===== config.mk =====
export PLATFORM = ihp-sg13g2
export DESIGN_NAME = mem_access
export DESIGN_NICKNAME = d
export VERILOG_FILES = /design/src/rtl/mem_access.sv
export SDC_FILE = /design/constraint.sdc
export NUM_CORES = 1
export LEC_CHECK = 0
export ABC_AREA = 1
export BUFFER_PORTS_ARGS = -buffer_cell sg13g2_buf_2
export CAP_MARGIN = 20
export CORE_AREA = 20 20 243 246
export DETAILED_ROUTE_END_ITERATION = 12
export DIE_AREA = 0 0 263 266
export SETUP_SLACK_MARGIN = 0.5
export SYNTH_ARGS = -nofsm -noshare
export SYNTH_HDL_FRONTEND = slang
export SYNTH_SLANG_ARGS = --single-unit

===== constraint.sdc =====
create_clock -name clk -period 1.4 [get_ports clk]
set_clock_uncertainty 0.15 [all_clocks]
set_input_delay 0.21 -clock clk [delete_from_list [all_inputs] [get_ports clk]]
set_output_delay 0.21 -clock clk [all_outputs]
set_load 0.005 [all_outputs]

===== src/rtl/mem_access.sv =====
// Load/store stage: 1-cycle completion for non-memory ops, REQ/RESP handshake for data memory.
// Backpressure: stall_out holds execute while a request waits for ready or a load waits for data.
module mem_access #(
   parameter int EX_WIDTH = 4
) (
   input  logic                clk,
   input  logic                reset,
   input  logic                pipeline_in_valid,
   input  logic [4:0]          opcode_in,
   input  logic [2:0]          funct_in,
   input  logic                nop_instr_in,
   input  logic [EX_WIDTH:0]   exception_in,
   input  logic                exception_in_valid,
   input  logic [31:0]         result_in,
   input  logic [31:0]         addr_in,
   input  logic [4:0]          rd_addr_in,
   input  logic                halt_in,
   output logic                stall_out,
   output logic                dmem_req_valid,
   input  logic                dmem_req_ready,
   output logic                dmem_req_we,
   output logic [31:0]         dmem_req_addr,
   output logic [31:0]         dmem_req_wdata,
   output logic [3:0]          dmem_req_be,
   input  logic                dmem_resp_valid,
   input  logic [31:0]         dmem_resp_rdata,
   output logic                pipeline_out_valid,
   output logic [4:0]          opcode_out,
   output logic [2:0]          funct_out,
   output logic [4:0]          rd_addr_out,
   output logic                nop_instr_out,
   output logic                halt_out,
   output logic [31:0]         wb_data,
   output logic                wb_en,
   output logic [EX_WIDTH:0]   exception_out,
   output logic                exception_out_valid
);

   localparam logic [4:0] OP_LOAD      = 5'b00000;
   localparam logic [4:0] OP_IMM_ARITH = 5'b00100;
   localparam logic [4:0] OP_AUIPC     = 5'b00101;
   localparam logic [4:0] OP_STORE     = 5'b01000;
   localparam logic [4:0] OP_ARITH     = 5'b01100;
   localparam logic [4:0] OP_LUI       = 5'b01101;
   localparam logic [4:0] OP_JALR      = 5'b11001;
   localparam logic [4:0] OP_JAL       = 5'b11011;

   localparam logic [2:0] F_B  = 3'b000;
   localparam logic [2:0] F_H  = 3'b001;
   localparam logic [2:0] F_W  = 3'b010;
   localparam logic [2:0] F_BU = 3'b100;
   localparam logic [2:0] F_HU = 3'b101;

   localparam logic [EX_WIDTH:0] EXC_ILLEGAL    = (EX_WIDTH+1)'(2);
   localparam logic [EX_WIDTH:0] EXC_LOAD_MISAL = (EX_WIDTH+1)'(4);
   localparam logic [EX_WIDTH:0] EXC_STOR_MISAL = (EX_WIDTH+1)'(6);

   typedef enum logic [1:0] {IDLE, REQ, RESP} state_t;

   // Everything the completion needs once the execute stage has moved on.
   typedef struct packed {
      logic        we;
      logic [2:0]  funct;
      logic [1:0]  offset;
      logic [4:0]  rd;
      logic [4:0]  opcode;
      logic        halt;
      logic [31:0] result;
   } mem_op_t;

   state_t  state, next_state;
   mem_op_t op_q;

   logic                is_load, is_store, is_mem, funct_ok, misaligned;
   logic                wb_op, wb_ok, exc_vld, accept_mem;
   logic [EX_WIDTH:0]   exc_code;
   logic [31:0]         req_wdata_d;
   logic [3:0]          req_be_d;
   logic [31:0]         shifted, load_data;

   logic                done;
   logic [4:0]          done_opcode, done_rd;
   logic [2:0]          done_funct;
   logic                done_nop, done_halt, done_wb_en, done_exc_vld;
   logic [31:0]         done_wb_data;
   logic [EX_WIDTH:0]   done_exc;

   // Decode of the instruction offered by execute
   always_comb begin
      is_load  = (opcode_in == OP_LOAD);
      is_store = (opcode_in == OP_STORE);
      is_mem   = is_load | is_store;

      case (funct_in)
         F_B, F_H, F_W: funct_ok = 1'b1;
         F_BU, F_HU:    funct_ok = is_load;
         default:       funct_ok = 1'b0;
      endcase

      case (funct_in)
         F_H, F_HU: misaligned = addr_in[0];
         F_W:       misaligned = (addr_in[1:0] != 2'b00);
         default:   misaligned = 1'b0;
      endcase

      exc_vld  = 1'b0;
      exc_code = '0;
      if (exception_in_valid) begin
         exc_vld  = 1'b1;
         exc_code = exception_in;
      end else if (!nop_instr_in && is_mem && !funct_ok) begin
         exc_vld  = 1'b1;
         exc_code = EXC_ILLEGAL;
      end else if (!nop_instr_in && is_mem && misaligned) begin
         exc_vld  = 1'b1;
         exc_code = is_load ? EXC_LOAD_MISAL : EXC_STOR_MISAL;
      end

      case (opcode_in)
         OP_ARITH, OP_IMM_ARITH, OP_LUI, OP_AUIPC,
         OP_JAL, OP_JALR, OP_LOAD: wb_op = 1'b1;
         default:                  wb_op = 1'b0;
      endcase
      wb_ok = wb_op && (rd_addr_in != 5'd0) && !exc_vld && !nop_instr_in;

      accept_mem = (state == IDLE) && pipeline_in_valid && !nop_instr_in && is_mem && !exc_vld;
   end

   // Store lane replication and byte enables
   always_comb begin
      req_wdata_d = 32'd0;
      req_be_d    = 4'b1111;
      if (is_store) begin
         case (funct_in)
            F_B: begin
               req_wdata_d = {4{result_in[7:0]}};
               req_be_d    = 4'b0001 << addr_in[1:0];
            end
            F_H: begin
               req_wdata_d = {2{result_in[15:0]}};
               req_be_d    = 4'b0011 << addr_in[1:0];
            end
            default: begin
               req_wdata_d = result_in;
               req_be_d    = 4'b1111;
            end
         endcase
      end
   end

   // Load alignment and extension from the captured byte offset
   always_comb begin
      shifted = dmem_resp_rdata >> {op_q.offset, 3'b000};
      case (op_q.funct)
         F_B:     load_data = {{24{shifted[7]}}, shifted[7:0]};
         F_BU:    load_data = {24'd0, shifted[7:0]};
         F_H:     load_data = {{16{shifted[15]}}, shifted[15:0]};
         F_HU:    load_data = {16'd0, shifted[15:0]};
         default: load_data = shifted;
      endcase
   end

   always_ff @(posedge clk) begin
      if (reset) state <= IDLE;
      else       state <= next_state;
   end

   always_comb begin
      next_state = state;
      stall_out  = 1'b0;
      case (state)
         IDLE: begin
            if (accept_mem) begin
               next_state = REQ;
               stall_out  = 1'b1;
            end
         end
         REQ: begin
            stall_out = 1'b1;
            if (dmem_req_ready) begin
               next_state = op_q.we ? IDLE : RESP;
               stall_out  = !op_q.we;
            end
         end
         RESP: begin
            stall_out = !dmem_resp_valid;
            if (dmem_resp_valid) next_state = IDLE;
         end
         default: next_state = IDLE;
      endcase
   end

   // Which instruction, if any, retires at the next edge
   always_comb begin
      done         = 1'b0;
      done_opcode  = op_q.opcode;
      done_funct   = op_q.funct;
      done_rd      = op_q.rd;
      done_nop     = 1'b0;
      done_halt    = op_q.halt;
      done_wb_data = op_q.result;
      done_wb_en   = 1'b0;
      done_exc_vld = 1'b0;
      done_exc     = '0;
      case (state)
         IDLE: begin
            if (pipeline_in_valid && !accept_mem) begin
               done         = 1'b1;
               done_opcode  = opcode_in;
               done_funct   = funct_in;
               done_rd      = rd_addr_in;
               done_nop     = nop_instr_in;
               done_halt    = halt_in;
               done_wb_data = result_in;
               done_wb_en   = wb_ok;
               done_exc_vld = exc_vld;
               done_exc     = exc_code;
            end
         end
         REQ:  done = dmem_req_ready && op_q.we;
         RESP: begin
            done         = dmem_resp_valid;
            done_wb_data = load_data;
            done_wb_en   = (op_q.rd != 5'd0);
         end
         default: done = 1'b0;
      endcase
   end

   always_ff @(posedge clk) begin
      if (reset) begin
         op_q                <= '0;
         dmem_req_valid      <= 1'b0;
         dmem_req_we         <= 1'b0;
         dmem_req_addr       <= 32'd0;
         dmem_req_wdata      <= 32'd0;
         dmem_req_be         <= 4'd0;
         pipeline_out_valid  <= 1'b0;
         opcode_out          <= 5'd0;
         funct_out           <= 3'd0;
         rd_addr_out         <= 5'd0;
         nop_instr_out       <= 1'b0;
         halt_out            <= 1'b0;
         wb_data             <= 32'd0;
         wb_en               <= 1'b0;
         exception_out       <= '0;
         exception_out_valid <= 1'b0;
      end else begin
         if (accept_mem) begin
            op_q.we        <= is_store;
            op_q.funct     <= funct_in;
            op_q.offset    <= addr_in[1:0];
            op_q.rd        <= rd_addr_in;
            op_q.opcode    <= opcode_in;
            op_q.halt      <= halt_in;
            op_q.result    <= result_in;
            dmem_req_valid <= 1'b1;
            dmem_req_we    <= is_store;
            dmem_req_addr  <= {addr_in[31:2], 2'b00};
            dmem_req_wdata <= req_wdata_d;
            dmem_req_be    <= req_be_d;
         end else if (state == REQ && dmem_req_ready) begin
            dmem_req_valid <= 1'b0;
         end

         pipeline_out_valid  <= done;
         wb_en               <= done && done_wb_en;
         exception_out_valid <= done && done_exc_vld;
         if (done) begin
            opcode_out    <= done_opcode;
            funct_out     <= done_funct;
            rd_addr_out   <= done_rd;
            nop_instr_out <= done_nop;
            halt_out      <= done_halt;
            wb_data       <= done_wb_data;
            exception_out <= done_exc;
         end
      end
   end

endmodule


After elaboration in Yosys (flattened, before gate mapping). Cells that the tools add are included.

Equality and inequality tests: 19. Bitwise gates (word level): 1. Reduce and logical (&&, ||, !) cells: 34. Muxes and demuxes: 45. Shifts and indexed selects: 3.

Operators by type and width (count): $pmux W32 S2 (2); $pmux W32 S4 (1); $mux W32 (2); $mux W5 (7); $shr A32 B5 Y32 (1); $mux W1 (16); $eq A5 B4 Y1 const B (3); $logic_and A1 B1 Y1 (15); $eq A3 B3 Y1 const B (4); $mux W3 (4); $eq A5 B3 Y1 const B (2); $eq A5 B5 Y1 const B (2); $mux W2 (5); $reduce_bool A5 Y1 (2); $pmux W4 S2 (1); $reduce_or A7 Y1 (1); $eq A3 B1 Y1 const B (2); $logic_not A1 Y1 (6); $logic_not A3 Y1 (2); $ne A2 B2 Y1 const B (3); $pmux W1 S2 (3); $pmux W1 S3 (2); $pmux W2 S3 (1); $logic_not A5 Y1 (1); other kinds (12) (14).

Output and inout port bits: 126. Flip-flop bits (word level): 173. Input port bits: 122.

Logic depth before layout (Yosys ltp). Gate-level depths: netlist of the first run.

Depth in word-level cells: 14. Depth in mapped cells: 14. Depth with buffers taken out: 12.

Worst setup path before layout of the first run. No wires, ideal clock.

Path kind: input to output. From: input port opcode_in[1]. To: output port stall_out. Path slack: -57 ps. Arrival time: 1097 ps. Required time: 1040 ps. Stages on the path: 10. Path through: nor2_2 nand3_1 nor2b_2 nor2_2 nor3_2 nand3_1 buf_8 buf_2 buf_2 nand3b_1.

Longest elaborated chain between the ends: 11.

Ends and longest elaborated chain: start, declared (RTL line 9) `input logic [4:0] opcode_in,`; $eq A5 B4 Y1 / $logic_not A5 Y1 (equally long branches) (RTL line 91, 90); $or A1 B1 Y1 (RTL line 92) `is_mem = is_load | is_store;`; $logic_and A1 B1 Y1 (RTL line 111, 114); $logic_and A1 B1 Y1 (RTL line 114) `end else if (!nop_instr_in && is_mem && misaligned) begin`; $mux W1 (RTL line 114); $mux W1 (RTL line 111) `end else if (!nop_instr_in && is_mem && !funct_ok) begin`; $mux W1 (RTL line 108) `if (exception_in_valid) begin`; $logic_not A1 Y1 (RTL line 126) `accept_mem = (state == IDLE) && pipeline_in_valid && !nop_instr_in && is_mem && !exc_vld;`; $logic_and A1 B1 Y1 * (RTL line 126); $mux W1 * (RTL line 173) `if (accept_mem) begin`; $pmux W1 S3 * (RTL line 171) `case (state)`; end, declared (RTL line 18) `output logic stall_out,`.

Every way passes the cells marked *; elsewhere a longest branch is shown, timed or not.

Worst setup path after layout of the first run.
From: register state[1]. To: register wb_data[17].

Longest elaborated chain between the ends: 9.

Ends and longest elaborated chain: start, declared (RTL line 71) `state_t state, next_state;`; start signal, assigned (RTL line 165) `else state <= next_state;`; $logic_not A2 Y1 (RTL line 126, 205); $logic_and A1 B1 Y1 (4 in series) (RTL line 126); $logic_not A1 Y1 (RTL line 207) `if (pipeline_in_valid && !accept_mem) begin`; $logic_and A1 B1 Y1 (RTL line 207); $mux W1 / $mux W32 (equally long branches) (RTL line 207); $pmux W1 S3 / $pmux W32 S2 (equally long branches) (RTL line 205) `case (state)`; end signal, assigned (RTL line 275) `wb_data <= done_wb_data;`; end, declared (RTL line 33) `output logic [31:0] wb_data,`.

Parallel ways exist; a longest one is shown, timed or not. A chain may end at the register's enable or synchronous reset.

==> qor.yml, run 1 <==
finish:
  final_cell_area_um2: 27810
  most-common-layout-cells: "buf_2, o21ai_1, a21oi_1"
  regArea_um2: 8642
  fillers: 2703
  finalNonFillerCells: 1993
  layout.nets: 2104
  num_antenna_cells: 0
  drive_gt1_share_pct: 29.90
  area_delta_synth_final_pct: 62.62
  multi_input_area_um2: 7161
  final_common_cell: "buf_2"
routing:
  drc: 0
  avgViaCountPerCell: 5.392
  ant_nets: 0
  avgRoutedWirePerCell_um: 26.92
  wl_metal4_um: 2571
  vias: 10746
  wl_metal2_um: 26370
  dr_wl_metal3_um: 24680
  wl_um: 53650
  drt_iter0_drc: 579
  drt_pass1_iterations: 4
timing:
  timing.final.ws_setup_ps: -247.9
  min_period_ps: 1648
  fmax_mhz: 606.8
  relSlewSlack_pct: 90.58
  hold_viol_final: 4
  drv_slew: 0
  holdWs_ps: -66.62
  drv_fanout: 1
  report.final.setup_viol: 122
  worstMarginPinSlew_ps: 236.3
  post-route-period-util_pct: 117.7
  rsz0062_at_grt: "yes"
worst_setup_path:
  r2r-start: "state[1]"
  critPathMaxFanout: 8
  worstReg2RegEnd: "wb_data[17]"
  critical_path_class: "flop to flop"
  cp.required_ps: 1510
  end_kind: "flop"
  critPathArrivalTime_ps: 1760
  rrSetupSlack_ps: -250
  start_kind: "flop"
  r2r_cells: 16
global_routing:
  grt_start_max_net_pins: 17
  grt.busiest_layer: "Metal2"
  grt-ovfl-total: 0
  grt_pass1_vias: 10764
  grt_pass1_wl_um: 75920
  use_metal4_pct: 0.2962
  grt_util_metal2_pct: 22.63
  grt.total_usage_pct: 9.549
  use_metal3_pct: 16.02
  antenna_found_initial: 0
synth:
  avgSynthCellArea_um2: 14.22
  synthSimpleGateAreaFrac_pct: 15.71
  yosysSeqAreaShare_pct: 49.56
  synth_cell_types: 29
  ys_ff_latch: 173
  syn_area_um2: 17100
  syn_inst: 1203
  synthFlopType: "dfrbpq_1"
  synth_xor_area_share_pct: 0
  synth_compound_area_share_pct: 24.48
  ys_warn_count: 1
  synth_comb_area_leader: "compound AO/OA/AOI/OAI gates"
  synth_mux_area_share_pct: 0.2122
floorplan:
  pin_count: 248
  rows: 59
  coreArea_um2: 49670
  die_y_um: 266
  fp.dieW_um: 263
  die-area_um2: 69960
  start_util_pct: 34.43
  n_tap_cell: 0
clock_tree:
  h-tree-depth: 5
  cts_sinks: 173
  cts_tree: "built"
  cts-root-buf: "buf_8"
  cts.clk_slew.worst_paths_ps: 30
  cts_buffers: 49
  worstSkewPairLatency_ps: 380
  cts_max_path_buffers: 3
  cts_hold_buffers: 83
hold_path:
  hp-start: "dmem_req_ready"
  holdPathEnd: "state[0]"
  holdPathStages: 3
  hp-class: "input pin to flop"
place:
  dp_cells: 1756
  place_hpwl_um: 41050
  placed_area_um2: 22150
  place_congestion: 0.5996
  portBuffers: 245
  pre_cts_ws_ps: -335.6
pwr:
  power_leakage_nw: 1619
  power-per-cell-area_nw_per_um2: 476.8
  power_frac_clock_pct: 38.6
  p_sw_share_pct: 17.71
  power_switching_mw: 2.348
  peakVddDrop_uv: 10280
  p_comb_share_pct: 9.2
  internal-power_mw: 10.91
  p_seq_share_pct: 52.1
status:
  status: "finished, violations left"
  violations: "negative hold slack, max-fanout violations, negative setup slack"
flow_run:
  maxCapViolations: 0
-- logic make-up (layout without fill, tap and decap cells) --
group | Yosys count | count (layout)
AO/OA/AOI/OAI | 455 | 455
AND/OR/NAND/NOR | 341 | 341
buffers and inverters | 230 | 847
flip-flops | 173 | 173
other | 2 | 175
multiplexers | 2 | 2
-- repair_timing --
item                                   in CTS  in global routing
setup endpoints to repair                 296                296
endpoints found under the hold margin     117                  4
setup buffers                              14                 78
cloned                                      0                  0
gates resized for setup                    62                245
pin swaps                                  11                 37
-- registers in the layout (all words and copies together), names as in the netlist --
signal / cells
op_q: 49
dmem_req_wdata: 32
wb_data: 32
dmem_req_addr: 30
exception_out: 5
opcode_out: 5
rd_addr_out: 5
dmem_req_be: 4
funct_out: 3
state: 2
dmem_req_valid: 1
exception_out_valid: 1
halt_out: 1
nop_instr_out: 1
pipeline_out_valid: 1
wb_en: 1
-- worst max-delay path, cell delays in order (launching register included) --
cell and delay (ps):
dfrbpq_2 190, nor2_2 70, buf_1 80, buf_1 70, buf_1 60, buf_1 70
buf_1 70, buf_1 70, buf_1 60, buf_2 80, buf_8 80, inv_8 30
buf_16 80, buf_16 70, o21ai_1 110, o21ai_1 110, a21oi_1 80
-- cell usage after synthesis, drive strengths merged, types with 3 or more instances --
cell type	n	area [um^2]
and2	8	72.58
nor2b	7	67.13
nand3	29	263.1
nand2	173	1274
a22oi	21	227.8
dfrbpq	173	8475
nor2	93	700.4
buf	93	941.7
inv	137	758.4
a221oi	4	58.06
o21ai	217	1969
nand2b	13	117.9
and3	3	38.10
a21oi	213	1932
nor3	11	107.0
-- how the worst max path moves through the flow --
stage / from / to / slack [ps] / depth (start not counted)
after floorplan: opcode_in[1] / dmem_req_wdata[19] / -60 / 11
after global placement: funct_in[2] / op_q[20] / -280 / 13
after detailed placement: opcode_in[1] / opcode_out[1] / -340 / 15
after CTS: state[0] / stall_out / -240 / 8
after global routing: state[1] / stall_out / -320 / 8
final: state[1] / wb_data[17] / -250 / 16
-- per-layer routing --
metal   vias to the layer above  share of wire (%)
Metal1                     5532                  -
Metal2                     4881                 49
Metal3                      328                 46
Metal4                        5                4.8
Metal5                        -              0.045
-- power by group through the flow --
stage / Sequential (mW) / Clock [mW] / Combinational (mW)
3_3_place_gp: 6.94 / 0 / 0.910
2_1_floorplan: 6.92 / 0 / 0.437
3_5_place_dp: 6.94 / 0 / 0.917
5_1_grt: 6.92 / 5.38 / 1.33
4_1_cts: 6.88 / 5.16 / 1.08
6_report: 6.92 / 5.12 / 1.23
-- through the flow --
step	setup TNS [ps]	util [%]	total power, mW
floorplan	-1844	-	7.361
global placement	-40150	44.60	7.846
detailed placement	-45200	44.60	7.854
CTS	-11490	51.47	13.13
global route	-22850	55.99	13.63
finish	-11260	55.99	13.26
-- final cells by class --
cell class,count,area share [%]
flip-flops and latches,173,31.08
clock buffers,49,5.409
inverters,137,2.929
repair buffers,648,30.01
tie cells,175,4.567
multi-input cells,798,25.75
clock inverters,13,0.2545
No activity file was read; power rests on OpenSTA's default activity.
==> run 2, diff against run 1 <==
--- a/config.mk
+++ b/config.mk
@@ -8,9 +8,12 @@
 export ABC_AREA = 1
 export BUFFER_PORTS_ARGS = -buffer_cell sg13g2_buf_2
 export CAP_MARGIN = 20
-export CORE_AREA = 20 20 243 246
+export CELL_PAD_IN_SITES_DETAIL_PLACEMENT = 0
+export CELL_PAD_IN_SITES_GLOBAL_PLACEMENT = 1
+export CORE_AREA = 20 20 277 216
 export DETAILED_ROUTE_END_ITERATION = 12
-export DIE_AREA = 0 0 263 266
+export DIE_AREA = 0 0 297 236
+export PLACE_DENSITY_LB_ADDON = 0.1
 export SETUP_SLACK_MARGIN = 0.5
 export SYNTH_ARGS = -nofsm -noshare
 export SYNTH_HDL_FRONTEND = slang
==> run 2 against run 1 <==
  * The run still ends with negative hold slack, max-fanout violations, negative setup slack unresolved
  * Cell area is 5.2% higher
  * Utilization is 3.1 points higher
  * Die area up 0.19%
  * Maximum frequency fell by 2.0%
  * Combinational power is 13% higher
  * Via count fell by 1.5%
  * Critical endpoint is now op_q[31]
  * Highest routed layer unchanged
==> qor.yml, run 2 (synthesized netlist as in run 1, its figures left out) <==
routing:
  drc: 0
  ant_nets: 0
  wl_um: 55640
  avgRoutedWirePerCell_um: 27.49
  drt_pass1_iterations: 4
  vias: 10582
  drt_iter0_drc: 461
  avgViaCountPerCell: 5.228
worst_setup_path:
  crit_slowest_cell: "dfrbpq_2"
  critical_path_class: "flop to flop"
  cp.buffers_inverters: 11
  crit_chain: "nor2_2, nand2_2, inv_2, nand3_1, buf_4, buf_8, buf_8, buf_8, buf_16, buf_16, buf_16, buf_16, buf_4, buf_8, o21ai_1, a21oi_1"
  cp.required_ps: 1500
  end_kind: "flop"
  start_kind: "flop"
  cp_top_family: "buffers and inverters"
  critPathMaxFanout: 6
  slowest_delay_ps: 190
  critPathArrivalTime_ps: 1780
finish:
  reg_top3: "op_q x49, dmem_req_wdata x32, wb_data x32"
  final_common_cell: "buf_2"
  num_antenna_cells: 0
  most-common-layout-cells: "buf_2, o21ai_1, buf_1"
  drive_gt1_share_pct: 31.57
  finalNonFillerCells: 2024
  largest_register_ffs: 49
  top_register: "op_q"
  area_delta_synth_final_pct: 71.12
  layout.nets: 2135
timing:
  fmax_mhz: 594.8
  relSlewSlack_pct: 88.60
  report.final.setup_viol: 170
  rsz0062_at_grt: "yes"
  post-route-period-util_pct: 120.1
  drv_fanout: 1
  worstMarginPinSlew_ps: 285.9
  holdWs_ps: -82.19
  hold_viol_final: 3
  drv_slew: 0
  min_period_ps: 1681
  timing.final.ws_setup_ps: -281.3
place:
  place_congestion: 0.5352
  portBuffers: 245
  dp_cells: 1754
  place_hpwl_um: 42630
  pre_cts_ws_ps: -382.5
clock_tree:
  cts.clk_slew.worst_paths_ps: 30
  cts_sinks: 173
  worstSkewPairLatency_ps: 380
  h-tree-depth: 5
  cts-root-buf: "buf_8"
  cts_hold_buffers: 85
  cts_max_path_buffers: 3
  cts_tree: "built"
  cts_buffers: 49
floorplan:
  fp.dieW_um: 297
  start_util_pct: 34.54
  pin_count: 248
  rows: 51
  n_tap_cell: 0
  die_y_um: 236
  die-area_um2: 70090
  coreArea_um2: 49510
global_routing:
  grt-ovfl-total: 0
  grt_pass1_wl_um: 77820
  antenna_found_initial: 0
  grt.total_usage_pct: 9.845
  grt_pass1_vias: 10685
  grt_start_max_net_pins: 17
status:
  status: "finished, violations left"
  violations: "negative hold slack, max-fanout violations, negative setup slack"
pwr:
  power-per-cell-area_nw_per_um2: 459.4
  p_sw_share_pct: 17.97
  p_comb_share_pct: 10.4
  power_switching_mw: 2.416
  power_leakage_nw: 1509
  power_frac_clock_pct: 38.3
  p_seq_share_pct: 51.3
  peakVddDrop_uv: 10070
  internal-power_mw: 11.03
flow_run:
  maxCapViolations: 0
hold_path:
  hp-class: "input pin to flop"
run 2: final timing paths:
kind	start	to	slack (ps)	cells past startpoint
worst max-delay path	state[1]	op_q[31]	-280	16
worst min-delay path	dmem_resp_valid	state[1]	-80	3
worst min register to register	op_q[35]	op_q[35]	140	2
worst max register to register	state[1]	op_q[31]	-280	16
run 2: power groups by stage:
| stage | clock network (mW) | registers [mW] | logic, mW |
|---|---|---|---|
| finish | 5.15 | 6.90 | 1.39 |
| global route | 5.43 | 6.90 | 1.51 |
| CTS | 5.20 | 6.87 | 1.18 |
| detailed placement | 0 | 6.93 | 0.934 |
| global placement | 0 | 6.93 | 0.931 |
| floorplan | 0 | 6.92 | 0.437 |
run 2: layer usage:
metal / wire length, um / vias up / track usage (%)
Metal4: 1180 / 4 / 0.04979
Metal3: 25560 / 178 / 17.04
Metal2: 28890 / 4810 / 22.92
Metal5: 12 / - / 0
Metal1: - / 5590 / -
run 2: what timing repair did:
action | 4_1_cts | 5_1_grt
endpoints found under the setup margin | 296 | 297
hold endpoints to repair | 116 | 3
setup buffers | 37 | 86
resized for setup | 155 | 242
pin swaps | 41 | 64
run 2: final cells by class:
cell class / instances / area [um^2]
Fill cell: 2787 / 20240
Timing Repair Buffer: 679 / 9642
Sequential cell: 173 / 8598
Multi-Input combinational cell: 798 / 7343
Clock buffer: 49 / 1504
Tie cell: 175 / 1270
Inverter: 137 / 834.6
Clock inverter: 13 / 70.76
run 2: per-stage QoR:
stage               setup TNS [ps]  util [%]  area (um^2)  power (mW)
floorplan                    -1844         -        18700       7.361
finish                      -26610     59.11        29260       13.44
global placement            -49180     44.71        22130       7.864
detailed placement          -50190     44.71        22130       7.867
global route                -42820     59.11        29260       13.84
CTS                         -12410     53.84        26650       13.25
run 2: worst min-delay path: stages:
cell and delay [ps]:
buf_2 60, nand2b_1 80, a21oi_1 60
==> run 3, diff against run 2 <==
--- a/config.mk
+++ b/config.mk
@@ -13,7 +13,9 @@
 export CORE_AREA = 20 20 277 216
 export DETAILED_ROUTE_END_ITERATION = 12
 export DIE_AREA = 0 0 297 236
+export MAX_ROUTING_LAYER = Metal4
 export PLACE_DENSITY_LB_ADDON = 0.1
+export RECOVER_POWER = 50
 export SETUP_SLACK_MARGIN = 0.5
 export SYNTH_ARGS = -nofsm -noshare
 export SYNTH_HDL_FRONTEND = slang
==> run 3 against run 2 <==
  * The run still ends with negative hold slack, max-fanout violations, negative setup slack unresolved
  * Maximum frequency fell by 0.46%
  * Global-route usage rose by 3.8 points
  * Clock-buffer cell count stayed put
  * Combinational power barely moved
  * Cell count is essentially flat
  * Worst setup slack worse by 7.8 ps
  * First-iteration DRC count grew 7.6%
  * Critical path depth stayed put
  * Critical path type unchanged
  * Highest routed layer is now Metal4
==> qor.yml, run 3 (synthesized netlist as in run 1, its figures left out) <==
status:
  status: "finished, violations left"
  violations: "negative hold slack, max-fanout violations, negative setup slack"
floorplan:
  start_util_pct: 34.54
  die_y_um: 236
  rows: 51
  die-area_um2: 70090
  n_tap_cell: 0
  coreArea_um2: 49510
  fp.dieW_um: 297
  pin_count: 248
finish:
  area_delta_synth_final_pct: 71.31
  multi_input_area_um2: 7347
  regArea_um2: 8597
  layout.nets: 2134
  top_register: "op_q"
  final_common_cell: "buf_2"
  largest_register_ffs: 49
  most-common-layout-cells: "buf_2, o21ai_1, buf_1"
  fillers: 2765
  finalNonFillerCells: 2023
  drive_gt1_share_pct: 31.69
  reg_top3: "op_q x49, dmem_req_wdata x32, wb_data x32"
  num_antenna_cells: 0
worst_setup_path:
  critical_path_class: "flop to flop"
  critPathMaxFanout: 8
  cp.required_ps: 1490
  end_kind: "flop"
  critPathArrivalTime_ps: 1780
  start_kind: "flop"
place:
  place_hpwl_um: 42630
  pre_cts_ws_ps: -382.5
  dp_cells: 1754
  place_congestion: 0.6669
  portBuffers: 245
flow_run:
  maxCapViolations: 0
clock_tree:
  cts.clk_slew.worst_paths_ps: 30
  cts-root-buf: "buf_8"
  cts_max_path_buffers: 3
  cts_tree: "built"
  cts_buffers: 49
  worstSkewPairLatency_ps: 380
  h-tree-depth: 5
  cts_hold_buffers: 85
  cts_sinks: 173
timing:
  worstMarginPinSlew_ps: 300.9
  rsz0062_at_grt: "yes"
  report.final.setup_viol: 173
  holdWs_ps: -81.10
  timing.final.ws_setup_ps: -289.2
  drv_fanout: 1
  post-route-period-util_pct: 120.7
  drv_slew: 0
  min_period_ps: 1689
  fmax_mhz: 592.0
  relSlewSlack_pct: 88.00
  hold_viol_final: 3
routing:
  drt_iter0_drc: 496
  drt_pass1_iterations: 4
  avgViaCountPerCell: 5.236
  wl_um: 55300
  avgRoutedWirePerCell_um: 27.33
  drc: 0
  vias: 10592
  ant_nets: 0
pwr:
  power-per-cell-area_nw_per_um2: 458.4
  power_mw: 13.43
  peakVddDrop_uv: 6889
  power_leakage_nw: 1512
hold_path:
  hp-class: "input pin to flop"
global_routing:
  grt_pass1_wl_um: 77940
  antenna_found_initial: 0
  grt_start_max_net_pins: 17
  grt_pass1_vias: 10786
  grt-ovfl-total: 0
  grt.total_usage_pct: 13.68
-- run 3: power by group --
| part | total [mW] | internal [mW] | switching, mW |
|---|---|---|---|
| logic | 1.39 | 0.746 | 0.644 |
| clock network | 5.14 | 3.42 | 1.72 |
| registers | 6.90 | 6.86 | 0.0451 |
-- run 3: what timing repair did --
action / CTS / global route
setup endpoints to repair: 296 / 297
pin swaps: 41 / 67
endpoints found under the hold margin: 116 / 3
resized for setup: 155 / 246
setup buffers: 37 / 85
-- run 3: final cells by class --
type | count | area share, %
Inverter | 137 | 2.849
Tie cell | 175 | 4.335
Sequential cell | 173 | 29.34
Clock buffer | 49 | 5.134
Timing Repair Buffer | 678 | 33.02
Multi-Input combinational cell | 798 | 25.08
Clock inverter | 13 | 0.2415
-- run 3: metal layers --
| layer | routed length (um) | track usage, % | vias to the layer above | share of wire [%] |
|---|---|---|---|---|
| Metal2 | 28590 | 22.95 | 4811 | 52 |
| Metal4 | 1150 | 0.04979 | 0 | 2.1 |
| Metal1 | - | - | 5576 | - |
| Metal3 | 25560 | 17.03 | 205 | 46 |
| Metal5 | 0 | - | - | 0 |
-- run 3: worst paths after layout --
kind / cells past startpoint / startpoint / slack, ps / end
setup reg to reg: 16 / state[1] / -290 / op_q[31]
setup / recovery: 16 / state[1] / -290 / op_q[31]
hold reg to reg: 2 / dmem_req_addr[31] / 140 / dmem_req_addr[31]
hold / removal: 3 / dmem_resp_valid / -80 / state[1]
-- run 3: worst max-delay path, cell delays in order (launching register included) --
cell and delay (ps):
dfrbpq_2 190, nor2_2 70, nand2_2 80, inv_2 40
nand3_1 90, buf_4 110, buf_8 80, buf_8 70
buf_8 70, buf_16 70, buf_16 70, buf_16 80
buf_16 80, buf_8 70, buf_8 70, o21ai_1 110
a21oi_1 70
-- run 3: stage by stage --
| step | setup TNS [ps] | hold slack (ps) | area (um^2) | utilization, % |
|---|---|---|---|---|
| 3_5_place_dp | -50190 | 127.5 | 22130 | 44.71 |
| 3_3_place_gp | -49180 | 123.4 | 22130 | 44.71 |
| 5_1_grt | -43210 | -107.6 | 29300 | 59.18 |
| 2_1_floorplan | -1844 | 106.8 | 18700 | - |
| 4_1_cts | -12410 | -120.2 | 26650 | 53.84 |
| 6_report | -27920 | -81.10 | 29300 | 59.18 |
